### src/rtl/uart_cmd_pkg.sv
// -----------------------------------------------------------------------------
// uart_cmd_pkg
// Shared constants and types for the UART camera-command receiver:
//   - SYNC byte and opcode values of the 5-byte command packet
//   - byte-level receiver FSM states and packet-level FSM states
//   - checksum helper (XOR of OPCODE, ADDR and DATA)
// -----------------------------------------------------------------------------
package uart_cmd_pkg;

    localparam logic [7:0] SYNC_BYTE = 8'hA5;
    localparam logic [7:0] OPC_WRITE = 8'h01;
    localparam logic [7:0] OPC_PIC   = 8'h02;
    localparam logic [7:0] OPC_HDR   = 8'h03;

    typedef enum logic [1:0] {
        BYTE_IDLE  = 2'd0,
        BYTE_START = 2'd1,
        BYTE_DATA  = 2'd2,
        BYTE_STOP  = 2'd3
    } byte_state_e;

    typedef enum logic [2:0] {
        PKT_WAIT_SYNC = 3'd0,
        PKT_OPC       = 3'd1,
        PKT_ADDR      = 3'd2,
        PKT_DATA      = 3'd3,
        PKT_CHK       = 3'd4
    } pkt_state_e;

    // Packet checksum: plain XOR of the three payload bytes.
    function automatic logic [7:0] pkt_checksum(input logic [7:0] opc,
                                                input logic [7:0] addr,
                                                input logic [7:0] data);
        return opc ^ addr ^ data;
    endfunction

endpackage

### src/rtl/uart_rx_byte.sv
// -----------------------------------------------------------------------------
// uart_rx_byte
// 8N1 UART byte receiver with 16x oversampling.
//   clk        : system clock
//   rst_n      : asynchronous active-low reset
//   rx         : raw asynchronous serial line (idle high, LSB first)
//   rx_byte    : last received byte, valid while byte_valid is high
//   byte_valid : one-cycle pulse, stop bit sampled high
//   frame_err  : one-cycle pulse, stop bit sampled low (byte discarded)
// Parameter DIV: clk cycles per oversample tick (clamped to at least 1).
// -----------------------------------------------------------------------------
module uart_rx_byte
    import uart_cmd_pkg::*;
#(
    parameter int unsigned DIV = 1
) (
    input  logic       clk,
    input  logic       rst_n,
    input  logic       rx,
    output logic [7:0] rx_byte,
    output logic       byte_valid,
    output logic       frame_err
);

    localparam int unsigned DIV_C    = (DIV < 1) ? 1 : DIV;
    localparam logic [31:0] DIV_LAST = 32'(DIV_C - 1);

    logic        rx_meta_q, rx_sync_q;
    byte_state_e state_q, state_d;
    logic [31:0] div_cnt_q, div_cnt_d;
    logic [3:0]  tick_cnt_q, tick_cnt_d;
    logic [2:0]  bit_cnt_q, bit_cnt_d;
    logic [7:0]  shift_q, shift_d;
    logic [7:0]  data_q, data_d;
    logic        valid_q, valid_d;
    logic        ferr_q, ferr_d;
    logic        brk_q, brk_d;
    logic        tick_s;

    assign tick_s     = (div_cnt_q == DIV_LAST);
    assign rx_byte    = data_q;
    assign byte_valid = valid_q;
    assign frame_err  = ferr_q;

    // Two-flop synchronizer; resets to the idle (high) line level.
    always_ff @(posedge clk or negedge rst_n) begin
        if (!rst_n) begin
            rx_meta_q <= 1'b1;
            rx_sync_q <= 1'b1;
        end else begin
            rx_meta_q <= rx;
            rx_sync_q <= rx_meta_q;
        end
    end

    // Next-state logic for the tick divider and the byte FSM.
    always_comb begin
        state_d    = state_q;
        tick_cnt_d = tick_cnt_q;
        bit_cnt_d  = bit_cnt_q;
        shift_d    = shift_q;
        data_d     = data_q;
        brk_d      = brk_q;
        valid_d    = 1'b0;
        ferr_d     = 1'b0;
        if (tick_s) begin
            div_cnt_d = 32'd0;
        end else begin
            div_cnt_d = div_cnt_q + 32'd1;
        end

        case (state_q)
            BYTE_IDLE: begin
                if (!rx_sync_q) begin
                    // Re-phase the divider to the start edge.
                    state_d    = BYTE_START;
                    div_cnt_d  = 32'd0;
                    tick_cnt_d = 4'd0;
                end else begin
                    state_d = BYTE_IDLE;
                end
            end
            BYTE_START: begin
                if (tick_s && (tick_cnt_q == 4'd7)) begin
                    tick_cnt_d = 4'd0;
                    bit_cnt_d  = 3'd0;
                    // Line back high at mid start bit: glitch, drop silently.
                    if (!rx_sync_q) begin
                        state_d = BYTE_DATA;
                    end else begin
                        state_d = BYTE_IDLE;
                    end
                end else if (tick_s) begin
                    tick_cnt_d = tick_cnt_q + 4'd1;
                end else begin
                    tick_cnt_d = tick_cnt_q;
                end
            end
            BYTE_DATA: begin
                if (tick_s && (tick_cnt_q == 4'd15)) begin
                    tick_cnt_d = 4'd0;
                    shift_d    = {rx_sync_q, shift_q[7:1]};
                    if (bit_cnt_q == 3'd7) begin
                        state_d = BYTE_STOP;
                    end else begin
                        bit_cnt_d = bit_cnt_q + 3'd1;
                    end
                end else if (tick_s) begin
                    tick_cnt_d = tick_cnt_q + 4'd1;
                end else begin
                    tick_cnt_d = tick_cnt_q;
                end
            end
            BYTE_STOP: begin
                if (brk_q) begin
                    // After a framing error, wait for the line to go idle.
                    if (rx_sync_q) begin
                        brk_d   = 1'b0;
                        state_d = BYTE_IDLE;
                    end else begin
                        state_d = BYTE_STOP;
                    end
                end else if (tick_s && (tick_cnt_q == 4'd15)) begin
                    tick_cnt_d = 4'd0;
                    if (rx_sync_q) begin
                        valid_d = 1'b1;
                        data_d  = shift_q;
                        state_d = BYTE_IDLE;
                    end else begin
                        ferr_d = 1'b1;
                        brk_d  = 1'b1;
                    end
                end else if (tick_s) begin
                    tick_cnt_d = tick_cnt_q + 4'd1;
                end else begin
                    tick_cnt_d = tick_cnt_q;
                end
            end
            default: begin
                state_d = BYTE_IDLE;
            end
        endcase
    end

    // Byte FSM and divider registers.
    always_ff @(posedge clk or negedge rst_n) begin
        if (!rst_n) begin
            state_q    <= BYTE_IDLE;
            div_cnt_q  <= 32'd0;
            tick_cnt_q <= 4'd0;
            bit_cnt_q  <= 3'd0;
            shift_q    <= 8'h00;
            data_q     <= 8'h00;
            valid_q    <= 1'b0;
            ferr_q     <= 1'b0;
            brk_q      <= 1'b0;
        end else begin
            state_q    <= state_d;
            div_cnt_q  <= div_cnt_d;
            tick_cnt_q <= tick_cnt_d;
            bit_cnt_q  <= bit_cnt_d;
            shift_q    <= shift_d;
            data_q     <= data_d;
            valid_q    <= valid_d;
            ferr_q     <= ferr_d;
            brk_q      <= brk_d;
        end
    end

endmodule

### src/rtl/uart_cmd_rx.sv
// -----------------------------------------------------------------------------
// uart_cmd_rx
// UART command receiver for camera control. Decodes 5-byte packets
// A5 / OPCODE / ADDR / DATA / CHK and produces SCCB write, capture and
// HDR-mode controls.
//   clk        : system clock          rst_n     : async active-low reset
//   RX         : UART line (8N1)       conf_addr : register address of last write
//   conf_data  : register data of last write
//   sccb_start : 1-cycle pulse, start SCCB write
//   take_pic   : 1-cycle pulse, capture request
//   hdr_en     : HDR mode level
//   cmd_err    : 1-cycle pulse on framing/checksum/opcode/timeout error
//   busy_led   : high while a packet is in progress
// Build option: define UART_CMD_RX_CHECKSUM_EN to verify the CHK byte;
// otherwise CHK is received but not checked.
// -----------------------------------------------------------------------------
module uart_cmd_rx
    import uart_cmd_pkg::*;
#(
    parameter int unsigned CLK_HZ      = 25000000,
    parameter int unsigned BAUD        = 115200,
    parameter int unsigned TIMEOUT_CYC = 2500000
) (
    input  logic       clk,
    input  logic       rst_n,
    input  logic       RX,
    output logic [7:0] conf_addr,
    output logic [7:0] conf_data,
    output logic       sccb_start,
    output logic       take_pic,
    output logic       hdr_en,
    output logic       cmd_err,
    output logic       busy_led
);

    localparam int unsigned DIV_RAW = CLK_HZ / (16 * BAUD);
    localparam int unsigned DIV     = (DIV_RAW < 1) ? 1 : DIV_RAW;
    localparam int unsigned TO_C    = (TIMEOUT_CYC < 1) ? 1 : TIMEOUT_CYC;
    localparam logic [31:0] TO_LAST = 32'(TO_C - 1);

    logic [7:0] rx_byte_s;
    logic       byte_valid_s;
    logic       frame_err_s;
    logic       chk_ok_s;

    pkt_state_e pkt_q, pkt_d;
    logic [7:0] opc_q, opc_d;
    logic [7:0] addr_q, addr_d;
    logic [7:0] dat_q, dat_d;
    logic [31:0] timer_q, timer_d;
    logic [7:0] conf_addr_q, conf_addr_d;
    logic [7:0] conf_data_q, conf_data_d;
    logic       hdr_q, hdr_d;
    logic       sccb_q, sccb_d;
    logic       pic_q, pic_d;
    logic       err_q, err_d;
    logic       busy_q, busy_d;

    uart_rx_byte #(
        .DIV (DIV)
    ) u_rx_byte (
        .clk        (clk),
        .rst_n      (rst_n),
        .rx         (RX),
        .rx_byte    (rx_byte_s),
        .byte_valid (byte_valid_s),
        .frame_err  (frame_err_s)
    );

`ifdef UART_CMD_RX_CHECKSUM_EN
    assign chk_ok_s = (pkt_checksum(opc_q, addr_q, dat_q) == rx_byte_s);
`else
    assign chk_ok_s = 1'b1;
`endif

    assign conf_addr  = conf_addr_q;
    assign conf_data  = conf_data_q;
    assign hdr_en     = hdr_q;
    assign sccb_start = sccb_q;
    assign take_pic   = pic_q;
    assign cmd_err    = err_q;
    assign busy_led   = busy_q;

    // Packet FSM next-state, inter-byte timeout and action decode.
    always_comb begin
        pkt_d       = pkt_q;
        opc_d       = opc_q;
        addr_d      = addr_q;
        dat_d       = dat_q;
        conf_addr_d = conf_addr_q;
        conf_data_d = conf_data_q;
        hdr_d       = hdr_q;
        sccb_d      = 1'b0;
        pic_d       = 1'b0;
        err_d       = 1'b0;

        if ((pkt_q == PKT_WAIT_SYNC) || byte_valid_s) begin
            timer_d = 32'd0;
        end else begin
            timer_d = timer_q + 32'd1;
        end

        if (frame_err_s) begin
            err_d = 1'b1;
            pkt_d = PKT_WAIT_SYNC;
        end else if ((pkt_q != PKT_WAIT_SYNC) && (timer_q == TO_LAST)) begin
            err_d = 1'b1;
            pkt_d = PKT_WAIT_SYNC;
        end else if (byte_valid_s) begin
            case (pkt_q)
                PKT_WAIT_SYNC: begin
                    if (rx_byte_s == SYNC_BYTE) begin
                        pkt_d = PKT_OPC;
                    end else begin
                        pkt_d = PKT_WAIT_SYNC;
                    end
                end
                PKT_OPC: begin
                    opc_d = rx_byte_s;
                    pkt_d = PKT_ADDR;
                end
                PKT_ADDR: begin
                    addr_d = rx_byte_s;
                    pkt_d  = PKT_DATA;
                end
                PKT_DATA: begin
                    dat_d = rx_byte_s;
                    pkt_d = PKT_CHK;
                end
                PKT_CHK: begin
                    pkt_d = PKT_WAIT_SYNC;
                    if (!chk_ok_s) begin
                        err_d = 1'b1;
                    end else begin
                        case (opc_q)
                            OPC_WRITE: begin
                                conf_addr_d = addr_q;
                                conf_data_d = dat_q;
                                sccb_d      = 1'b1;
                            end
                            OPC_PIC: begin
                                pic_d = 1'b1;
                            end
                            OPC_HDR: begin
                                hdr_d = dat_q[0];
                            end
                            default: begin
                                err_d = 1'b1;
                            end
                        endcase
                    end
                end
                default: begin
                    pkt_d = PKT_WAIT_SYNC;
                end
            endcase
        end else begin
            pkt_d = pkt_q;
        end

        busy_d = (pkt_d != PKT_WAIT_SYNC);
    end

    // Packet FSM state and registered outputs.
    always_ff @(posedge clk or negedge rst_n) begin
        if (!rst_n) begin
            pkt_q       <= PKT_WAIT_SYNC;
            opc_q       <= 8'h00;
            addr_q      <= 8'h00;
            dat_q       <= 8'h00;
            timer_q     <= 32'd0;
            conf_addr_q <= 8'h00;
            conf_data_q <= 8'h00;
            hdr_q       <= 1'b0;
            sccb_q      <= 1'b0;
            pic_q       <= 1'b0;
            err_q       <= 1'b0;
            busy_q      <= 1'b0;
        end else begin
            pkt_q       <= pkt_d;
            opc_q       <= opc_d;
            addr_q      <= addr_d;
            dat_q       <= dat_d;
            timer_q     <= timer_d;
            conf_addr_q <= conf_addr_d;
            conf_data_q <= conf_data_d;
            hdr_q       <= hdr_d;
            sccb_q      <= sccb_d;
            pic_q       <= pic_d;
            err_q       <= err_d;
            busy_q      <= busy_d;
        end
    end

endmodule

### config.mk
export PLATFORM = asap7
export DESIGN_NAME = uart_cmd_rx
export DESIGN_NICKNAME = d
export VERILOG_FILES = /design/src/rtl/uart_cmd_pkg.sv /design/src/rtl/uart_rx_byte.sv /design/src/rtl/uart_cmd_rx.sv
export SDC_FILE = /design/constraint.sdc
export NUM_CORES = 1
export LEC_CHECK = 0
export ABC_AREA = 1
export BUFFER_PORTS_ARGS = -buffer_cell BUFx2_ASAP7_75t_R
export CAP_MARGIN = 15
export CORE_MARGIN = 1.5
export CORE_UTILIZATION = 60
export CORNER = BC
export CTS_BUF_LIST = BUFx4_ASAP7_75t_R BUFx8_ASAP7_75t_R
export CTS_CLUSTER_SIZE = 14
export DETAILED_ROUTE_END_ITERATION = 12
export GPL_TIMING_DRIVEN = 1
export PLACE_DENSITY = 0.81
export SYNTH_ARGS = -nofsm -noshare
export SYNTH_HDL_FRONTEND = slang
export SYNTH_SLANG_ARGS = --single-unit
### constraint.sdc
# times in ps, capacitances in fF
create_clock -name clk -period 270 [get_ports clk]
set_clock_uncertainty 10 [all_clocks]
set_input_delay 40.5 -clock clk [delete_from_list [all_inputs] [get_ports clk]]
set_output_delay 40.5 -clock clk [all_outputs]
set_load 5 [all_outputs]
==> run metrics, run 1 <==
status finished, final reports clean; Die X-Extent 17.08 um; clk sinks 142; vias 7587; Final min period 252.2 ps; CP Class flop to flop; Tcrit/Tclk final 0.9341; dpl ws 25.20 ps; Core Box Area 193.3 um^2; die footprint 291.6 um^2; PwrDens 8458 mW/mm^2; Seq/Total Area, Yosys 0.4528; largest net degree at the start of global routing 49; R2R depth 9; crit path max-delay cell type DFFASRHQNx1; fmax 3.965 GHz; fin area 135.2 um^2; vias in the first global route 7000; XOR/XNOR Fraction of Synth Area 0.004048; clock slew at reported path FFs 13 ps; synthesis-to-finish area growth 13.76%; post-synthesis simple-gate area fraction 0.3342; Distinct cells, synth 33; DRC violation count after routing 0; Worst-Skew Late Latency 59 ps; Critical Path Source Type flop; Max-Cap Viols 0; synthesis warning total 1; post-synthesis instance total 872; Vias/cell 6.446; Wirelength per Cell 1.579 um; # diodes 0; Slew headroom 0.7288; worst vdd ir 4.355 mV; FP Rows 51; DR WL M4 151 um; CTS tree done; worst r2r src timer_q[0]$_DFF_PN0_; number of setup violations in the final report 0; end of the critical path opc_q[4]$_DFFE_PN0P_; Die Y 17.08 um; post-route ant nets 0; GPL Wtd Cong 0.5600; compound-gate portion of the synthesized area 0.1325; Routed WL 1.858 mm; worst reg-to-reg setup slack 18 ps; GRT Total Usage 0.08108; Mapped Area 118.9 um^2; type of the worst min-delay path input pin to async pin; Worst Path Max Fanout 16; first-pass GRT wire length 3.123 mm; Lkg Pwr 65.88 nW; 1st-iter DRT viols 168; commonest non-fill, non-tap cell in the layout INVx1; total gr overflow 0; Critical R2R Capture opc_q[4]$_DFFE_PN0P_; port buffer count 23; M2 Wirelength 715 um; DR WL M3 972 um; placed instance area 129.8 um^2; #FFs+latches synth 142; Num CTS Buffers 17; CTS Hold Bufs 6; tightest hold margin 2.790 ps; Critical Path AT 285 ps; Largest stage delay, worst path 53 ps; Setup crit start timer_q[0]$_DFF_PN0_; PnR worst setup slack 17.81 ps; Adder-Cell Fraction of Synth Area 0; Worst Tran Pin Value 86.78 ps; Final nets 1065; max-slew violation count 0; Fin Setup TNS 0 ps; Starting Density 0.6149; share of cells above drive strength 1 0.1656; Worst EP required 303 ps; RSZ-0062 raised after global routing false; Final Hold Viols 0; I/O Pins 24; worst path cell trace NOR2x2 -> AND2x4 -> NAND2x2 -> INVx3 -> NAND3x1 -> OAI21x1 -> NOR2x2 -> NAND2x1 -> OAI21x1; most frequent cells in the layout INVx1, DFFASRHQNx1, TIEHIx1, NAND2x1, NOR2x1; Post-DP HPWL 1.402 mm; CTS max path bufs 2; Crit. End Element flop; CTS HTree Levels 4; Root Buffer BUFx4; Post-Syn Area per Cell 0.1363 um^2; largest family of logic cells by synthesized area simple AND/OR/NAND/NOR gates; Post-CTS Setup Inserts 0; Resized Gates After CTS 0; drt pass-1 iters 4
## sequential cells by signal (all words and copies together), names as in the netlist, 8 cells and up
| signal | flops |
|---|---|
| dat_q | 8 |
| conf_data | 8 |
| u_rx_byte.shift_q | 8 |
| timer_q | 32 |
| conf_addr | 8 |
| u_rx_byte.rx_byte | 8 |
| addr_q | 8 |
| u_rx_byte.div_cnt_q | 32 |
| opc_q | 8 |
## cells in the mapped netlist
cell	instances	area, um^2
AO21x1	30	2.624
AND5x1	1	0.1166
INVx4	1	0.08748
NOR2x2	8	1.166
NAND2x2	19	2.770
XOR2x2	2	0.3208
OR4x1	8	0.8165
BUFx3	9	0.7873
OA21x2	25	2.552
NAND3x2	1	0.2916
AOI21x1	22	2.566
INVx1	149	6.517
TIEHIx1	1	0.04374
OA31x2	1	0.2187
AND4x1	15	1.531
INVx2	5	0.2916
NAND2x1	129	11.28
BUFx6f	2	0.2916
AOI22x1	1	0.1458
DFFASRHQNx1	142	53.83
OR2x2	3	0.2624
AND3x1	73	6.386
BUFx2	9	0.6561
AOI211x1	1	0.1750
BUFx12f	1	0.2624
NAND3x1	27	4.330
INVx3	2	0.1458
XNOR2x2	1	0.1604
NOR2x1	90	7.873
NOR3x1	3	0.4811
AND2x2	26	2.274
OAI21x1	64	7.465
AND2x4	1	0.1458
## report_power, final
group / internal (mW) / switching (mW) / total (mW)
Clock: 0.328 / 0.336 / 0.664
Combinational: 0.00444 / 0.0363 / 0.0408
Sequential: 0.438 / 0.000537 / 0.439
Total: 0.771 / 0.373 / 1.14
## worst max-delay path, delay by kind of cell (launching register included)
family	cells	cell delay (ps)
flip-flops	1	53
AO/OA/AOI/OAI	2	36
buffers and inverters	1	10
AND/OR/NAND/NOR	6	119
## how the worst min path moves through the flow
stage / start / to / slack (ps) / depth (start not counted)
2_1_floorplan: rst_n / u_rx_byte.rx_meta_q$_DFF_PN1_ / 5 / 0
3_3_place_gp: u_rx_byte.rx_meta_q$_DFF_PN1_ / u_rx_byte.rx_sync_q$_DFF_PN1_ / 22 / 1
3_5_place_dp: u_rx_byte.rx_meta_q$_DFF_PN1_ / u_rx_byte.rx_sync_q$_DFF_PN1_ / 22 / 1
4_1_cts: rst_n / u_rx_byte.div_cnt_q[21]$_DFF_PN0_ / 0.9 / 3
5_1_grt: rst_n / u_rx_byte.div_cnt_q[28]$_DFF_PN0_ / 1 / 3
6_report: rst_n / u_rx_byte.div_cnt_q[23]$_DFF_PN0_ / 3 / 3
## cell families (layout without fill, tap and decap cells)
family | count (synthesis) | count (layout)
DFF | 142 | 142
buffers and inverters | 178 | 240
AOI/OAI and AO/OA | 144 | 144
other | 1 | 142
xor gates and xnor gates | 3 | 3
and+or+nand+nor | 404 | 404
## layer usage
metal / part of all wire / GRT usage / up-vias
M1: - / - / 2985
M5: 0.010 / 0.01263 / 0
M2: 0.38 / 0.1904 / 4203
M4: 0.081 / 0.02053 / 38
M3: 0.52 / 0.1711 / 361
M6: 0 / 0 / 0
M7: 0 / 0 / -
## per-stage QoR
stage | std cells | utilization | power, mW
after floorplan | 1013 | - | 0.4695
after global placement | 1139 | 0.6714 | 0.4879
after detailed placement | 1139 | 0.6714 | 0.4880
after CTS | 1177 | 0.6995 | 1.148
after global routing | 1177 | 0.6995 | 1.180
final | 1177 | 0.6995 | 1.144
## cell type report
class                      count  area [um^2]
sequential                   142        53.83
tie                          142        6.211
clock inverter                14        1.910
timing repair buffer          51        4.228
clock buffer                  18        3.076
multi-input combinational    551        55.96
tap                          102        2.974
fill                        1004        58.10
inverter                     157        7.042
Power figures use the tool's default switching activity.
==> inputs of run 2 (changes only) <==
--- a/config.mk
+++ b/config.mk
@@ -11,11 +11,12 @@
 export CORE_MARGIN = 1.5
 export CORE_UTILIZATION = 60
 export CORNER = BC
-export CTS_BUF_LIST = BUFx4_ASAP7_75t_R BUFx8_ASAP7_75t_R
+export CTS_BUF_LIST = BUFx8_ASAP7_75t_R BUFx16f_ASAP7_75t_R
 export CTS_CLUSTER_SIZE = 14
 export DETAILED_ROUTE_END_ITERATION = 12
 export GPL_TIMING_DRIVEN = 1
 export PLACE_DENSITY = 0.81
+export SLEW_MARGIN = 20
 export SYNTH_ARGS = -nofsm -noshare
 export SYNTH_HDL_FRONTEND = slang
 export SYNTH_SLANG_ARGS = --single-unit
==> run metrics, run 2 (synthesized netlist as in run 1, its figures left out) <==
Num CTS Buffers 17 (unchanged); die footprint 291.6 um^2 (unchanged); largest registers timer_q (32), u_rx_byte.div_cnt_q (32); 1st-iter DRT viols 140 (-17%); Die X-Extent 17.08 um (unchanged); Fin Setup TNS 0 ps (unchanged); Die Y 17.08 um (unchanged); most frequent cells in the layout INVx1, DFFASRHQNx1, TIEHIx1, NAND2x1, NOR2x1; synthesis-to-finish area growth 15.91%; type of the worst min-delay path input pin to async pin; P_sw 433.0 uW (+16%); Starting Density 0.6149 (unchanged); M2 Usage GRT 0.1894 (-0.0009791); GPL Wtd Cong 0.5600 (unchanged); Routed WL 1.887 mm (+1.6%); GRT Total Usage 0.08244 (+0.001354); I/O Pins 24 (unchanged); worst r2r src u_rx_byte.div_cnt_q[30]$_DFF_PN0_; worst reg-to-reg setup slack 17 ps (about the same); DRC violation count after routing 0 (unchanged); CTS HTree Levels 4 (unchanged); Final Hold Viols 0 (unchanged); Tcrit/Tclk final 0.9373 (+0.003241); R2R depth 9 (unchanged); FP Rows 51 (unchanged); Critical R2R Capture u_rx_byte.div_cnt_q[18]$_DFF_PN0_; Critical Path Source Type flop; PwrDens 10880 mW/mm^2 (+29%); vias 7589 (+0.026%); first-pass GRT wire length 3.162 mm (+1.2%); clock slew at reported path FFs 12 ps (about the same); number of setup violations in the final report 0 (unchanged); Post-DP HPWL 1.402 mm (unchanged); fin area 137.8 um^2 (+1.9%); Critical Path AT 284 ps (-2 ps); Switching Share 0.2887 (-0.03723); Crit. End Element flop; CP Class flop to flop; Root Buffer BUFx8; Max-Cap Viols 0 (unchanged); Worst Path Max Fanout 24 (+8); Slew headroom 0.7287 (about the same); Vias/cell 6.437 (-0.14%); max-slew violation count 0 (unchanged); Lkg Pwr 68.83 nW (+4.5%); clk sinks 142 (unchanged); Worst EP required 301 ps (-3 ps); total gr overflow 0 (unchanged); # diodes 0 (unchanged); CTS tree done; Worst-Skew Late Latency 70 ps (+11 ps); share of cells above drive strength 1 0.1671 (+0.001550); largest net degree at the start of global routing 49 (unchanged); Final min period 253.1 ps (+0.8750 ps); CTS max path bufs 2 (unchanged); Wirelength per Cell 1.601 um (+1.4%); fmax 3.951 GHz (-0.35%); power share of the clock group 0.679 (+0.098); commonest non-fill, non-tap cell in the layout INVx1; drt pass-1 iters 4 (unchanged); Gate power share 0.028 (-0.008); placed instance area 129.8 um^2 (unchanged); RSZ-0062 raised after global routing false; worst vdd ir 6.112 mV (+40%); status finished, final reports clean; cell-internal power 1.067 mW (+38%); Final nets 1067 (+0.19%); Core Box Area 193.3 um^2 (unchanged); grt M3 use 0.1754 (+0.004274); vias in the first global route 7066 (+0.94%); post-route ant nets 0 (unchanged); Worst Tran Pin Value 86.80 ps (+0.02290 ps); port buffer count 23 (unchanged); most used routing layer M2; M4 Usage GRT 0.02026 (-0.0002719); Flop pwr share 0.294 (-0.090)
-- run 2: cell count changes in the layout (fill, tap and decap cells not counted) --
| cell | change |
|---|---|
| BUFx4 | -1 |
| BUFx8 | -15 |
| BUFx2 | +2 |
| BUFx16f | +16 |
-- run 2: power groups by stage --
stage	logic [mW]	registers [mW]	clock network (mW)
finish	0.0414	0.440	1.02
global route	0.0450	0.440	1.05
floorplan	0.0195	0.450	0
detailed placement	0.0380	0.450	0
CTS	0.0403	0.441	1.02
global placement	0.0379	0.450	0
-- run 2: stage by stage --
step	hold WS [ps]	setup WS, ps	std cells	utilization	total power [mW]
after global placement	21.57	28.98	1139	0.6714	0.4879
after CTS	2.156	20.63	1178	0.7123	1.499
after global routing	3.964	9.677	1179	0.7127	1.537
after floorplan	4.708	32.24	1013	-	0.4695
after detailed placement	21.99	25.20	1139	0.6714	0.4880
final	0.7413	16.93	1179	0.7127	1.500
-- run 2: worst max-delay path by stage --
stage                                 startpoint                           endpoint
2_1_floorplan               timer_q[0]$_DFF_PN0_           conf_addr[0]$_DFFE_PN0P_
3_3_place_gp               timer_q[21]$_DFF_PN0_               opc_q[6]$_DFFE_PN0P_
3_5_place_dp                timer_q[0]$_DFF_PN0_               opc_q[4]$_DFFE_PN0P_
4_1_cts         u_rx_byte.div_cnt_q[4]$_DFF_PN0_   u_rx_byte.shift_q[0]$_DFFE_PN0P_
5_1_grt        u_rx_byte.div_cnt_q[30]$_DFF_PN0_  u_rx_byte.div_cnt_q[18]$_DFF_PN0_
6_report       u_rx_byte.div_cnt_q[30]$_DFF_PN0_  u_rx_byte.div_cnt_q[18]$_DFF_PN0_
-- run 2: worst max-delay path, stage by stage (launching register included) --
cell and delay (ps):
DFFASRHQNx1 54, NAND2x1 22, NOR2x1 13, NAND2x1 12
NOR2x1 12, NAND2x2 21, NAND2x2 12, INVx3 26
OA21x2 22, AND2x2 14
-- run 2: routing by layer --
metal | part of all wire | wire, um
M7 | 0 | 0
M6 | 0 | 0
M5 | 0.012 | 22
M4 | 0.080 | 151
M3 | 0.53 | 997
M2 | 0.38 | 716
-- run 2: cell type report --
class / instances / area, um^2
tie cells: 142 / 6.211
clock inverters: 14 / 1.910
fillers: 977 / 55.55
flip-flops and latches: 142 / 53.83
repair buffers: 53 / 4.374
multi-input cells: 551 / 55.96
well taps: 102 / 2.974
clock buffers: 18 / 5.482
inverters: 157 / 7.042
-- run 2: what timing repair did --
action | 4_1_cts | 5_1_grt
endpoints found under the hold margin | 38 | 1
hold buffers | 7 | 1
resized for setup | 0 | 0
setup buffers | 0 | 0
==> inputs of run 3 (changes only) <==
--- a/config.mk
+++ b/config.mk
@@ -16,6 +16,7 @@
 export DETAILED_ROUTE_END_ITERATION = 12
 export GPL_TIMING_DRIVEN = 1
 export PLACE_DENSITY = 0.81
+export RECOVER_POWER = 100
 export SLEW_MARGIN = 20
 export SYNTH_ARGS = -nofsm -noshare
 export SYNTH_HDL_FRONTEND = slang
==> run metrics, run 3 (synthesized netlist as in run 1, its figures left out) <==
Cells after DPL 1139 (unchanged); # diodes 0 (unchanged); Fin Setup TNS 0 ps (unchanged); DR WL M3 1.001 mm (+0.40%); clock slew at reported path FFs 12 ps (about the same); number of setup violations in the final report 0 (unchanged); total gr overflow 0 (unchanged); Slew headroom 0.4936 (-0.2352); DRC violation count after routing 0 (unchanged); Final Hold Viols 0 (unchanged); non-filler instance count after layout 1179 (unchanged); Worst-Skew Late Latency 69 ps (about the same); share of cells above drive strength 1 0.1653 (-0.001857); fin area 137.4 um^2 (-0.29%); drt pass-1 iters 4 (unchanged); largest registers timer_q (32), u_rx_byte.div_cnt_q (32); M2 Wirelength 725 um (+1.3%); clk sinks 142 (unchanged); Die Y 17.08 um (unchanged); CTS HTree Levels 4 (unchanged); FP Rows 51 (unchanged); Routed WL 1.893 mm (+0.32%); Post-CTS Setup Inserts 0 (unchanged); vias 7574 (-0.20%); largest net degree at the start of global routing 49 (unchanged); Critical Path Source Type flop; Resized Gates After CTS 0 (unchanged); Tcrit/Tclk final 0.9477 (+0.01039); Num CTS Buffers 17 (unchanged); Max-Cap Viols 0 (unchanged); worst reg-to-reg setup slack 14 ps (-3 ps); GRT Total Usage 0.08244 (unchanged); GPL Wtd Cong 0.5600 (unchanged); worst vdd ir 6.297 mV (+3.0%); PwrDens 10900 mW/mm^2 (+0.16%); 1st-iter DRT viols 138 (-1.4%); Core Box Area 193.3 um^2 (unchanged); Critical Path AT 287 ps (+3 ps); Final min period 255.9 ps (+2.806 ps); type of the worst min-delay path input pin to flop; worst path cell trace NAND2x1 -> NOR2x1 -> NAND2x1 -> NOR2x1 -> NAND2x2 -> NAND2x1 -> INVx3 -> OA21x2 -> AND2x2; port buffer count 23 (unchanged); Worst EP required 301 ps (about the same); CP dominant cell by count NAND2x1; Die X-Extent 17.08 um (unchanged); tightest hold margin 7.928 ps (+7.187 ps); Largest stage delay, worst path 54 ps (about the same); crit path max-delay cell type DFFASRHQNx1; vias in the first global route 7066 (unchanged); synthesis-to-finish area growth 15.58%; max-slew violation count 0 (unchanged); die footprint 291.6 um^2 (unchanged); Starting Density 0.6149 (unchanged); RSZ-0062 raised after global routing false; I/O Pins 24 (unchanged); Final nets 1067 (unchanged); CTS tree done; commonest non-fill, non-tap cell in the layout INVx1; Lkg Pwr 68.21 nW (-0.89%); Post-DP HPWL 1.402 mm (unchanged); post-route ant nets 0 (unchanged); DR WL M4 146 um (-3.3%); Worst Tran Pin Value 162.1 ps (+75.26 ps); CP Class flop to flop; status finished, final reports clean; Tot Pwr 1.498 mW (-0.12%); Wirelength per Cell 1.606 um (+0.32%); fmax 3.908 GHz (-1.1%); CTS Hold Bufs 7 (unchanged); CTS max path bufs 2 (unchanged); Worst Path Max Fanout 24 (unchanged); Vias/cell 6.424 (-0.20%); Crit. End Element flop; Root Buffer BUFx8; placed instance area 129.8 um^2 (unchanged); first-pass GRT wire length 3.162 mm (unchanged); most frequent cells in the layout INVx1, DFFASRHQNx1, TIEHIx1, NAND2x1, NOR2x1
-- run 3: layout make-up --
| class | instances | area [um^2] |
|---|---|---|
| clock buffers | 18 | 5.482 |
| clock inverters | 14 | 1.910 |
| fillers | 982 | 55.94 |
| inverters | 157 | 7.028 |
| multi-input cells | 551 | 55.84 |
| flip-flops and latches | 142 | 53.83 |
| well taps | 102 | 2.974 |
| tie cells | 142 | 6.211 |
| repair buffers | 53 | 4.112 |
-- run 3: power by group --
part / leakage [nW] / total (mW) / switching [mW] / internal (mW)
combinational: 47.4 / 0.0402 / 0.0364 / 0.00377
clock: 6.51 / 1.02 / 0.396 / 0.621
sequential: 14.3 / 0.440 / 0.000536 / 0.440
-- run 3: worst paths after layout --
check	startpoint	end	cells past startpoint
min in group asynchronous	rst_n	u_rx_byte.rx_sync_q$_DFF_PN1_	4
min reg2reg	u_rx_byte.rx_meta_q$_DFF_PN1_	u_rx_byte.rx_sync_q$_DFF_PN1_	1
max	u_rx_byte.div_cnt_q[30]$_DFF_PN0_	u_rx_byte.div_cnt_q[18]$_DFF_PN0_	9
min	RX	u_rx_byte.rx_meta_q$_DFF_PN1_	5
max in group asynchronous	rst_n	timer_q[13]$_DFF_PN0_	5
max reg2reg	u_rx_byte.div_cnt_q[30]$_DFF_PN0_	u_rx_byte.div_cnt_q[18]$_DFF_PN0_	9
-- run 3: per-stage QoR --
| stage | worst slack, ps | utilization |
|---|---|---|
| after floorplan | 32.24 | - |
| after global placement | 28.98 | 0.6714 |
| after detailed placement | 25.20 | 0.6714 |
| after CTS | 20.63 | 0.7123 |
| after global routing | 4.980 | 0.7106 |
| final | 14.13 | 0.7106 |
-- run 3: routing by layer --
metal / up-vias / part of all wire / global-route usage
M3: 341 / 0.53 / 0.1754
M4: 29 / 0.077 / 0.02026
M5: 0 / 0.011 / 0.01614
M1: 2989 / - / -
M6: 0 / 0 / 0
M2: 4215 / 0.38 / 0.1894
M7: - / 0 / 0
-- run 3: critical path: cells and delay by family, from the launching register on --
family,cells,cell delay [ps]
AND/OR/NAND/NOR,7,108
buffers and inverters,1,27
AO/OA/AOI/OAI,1,22
flip-flops,1,54
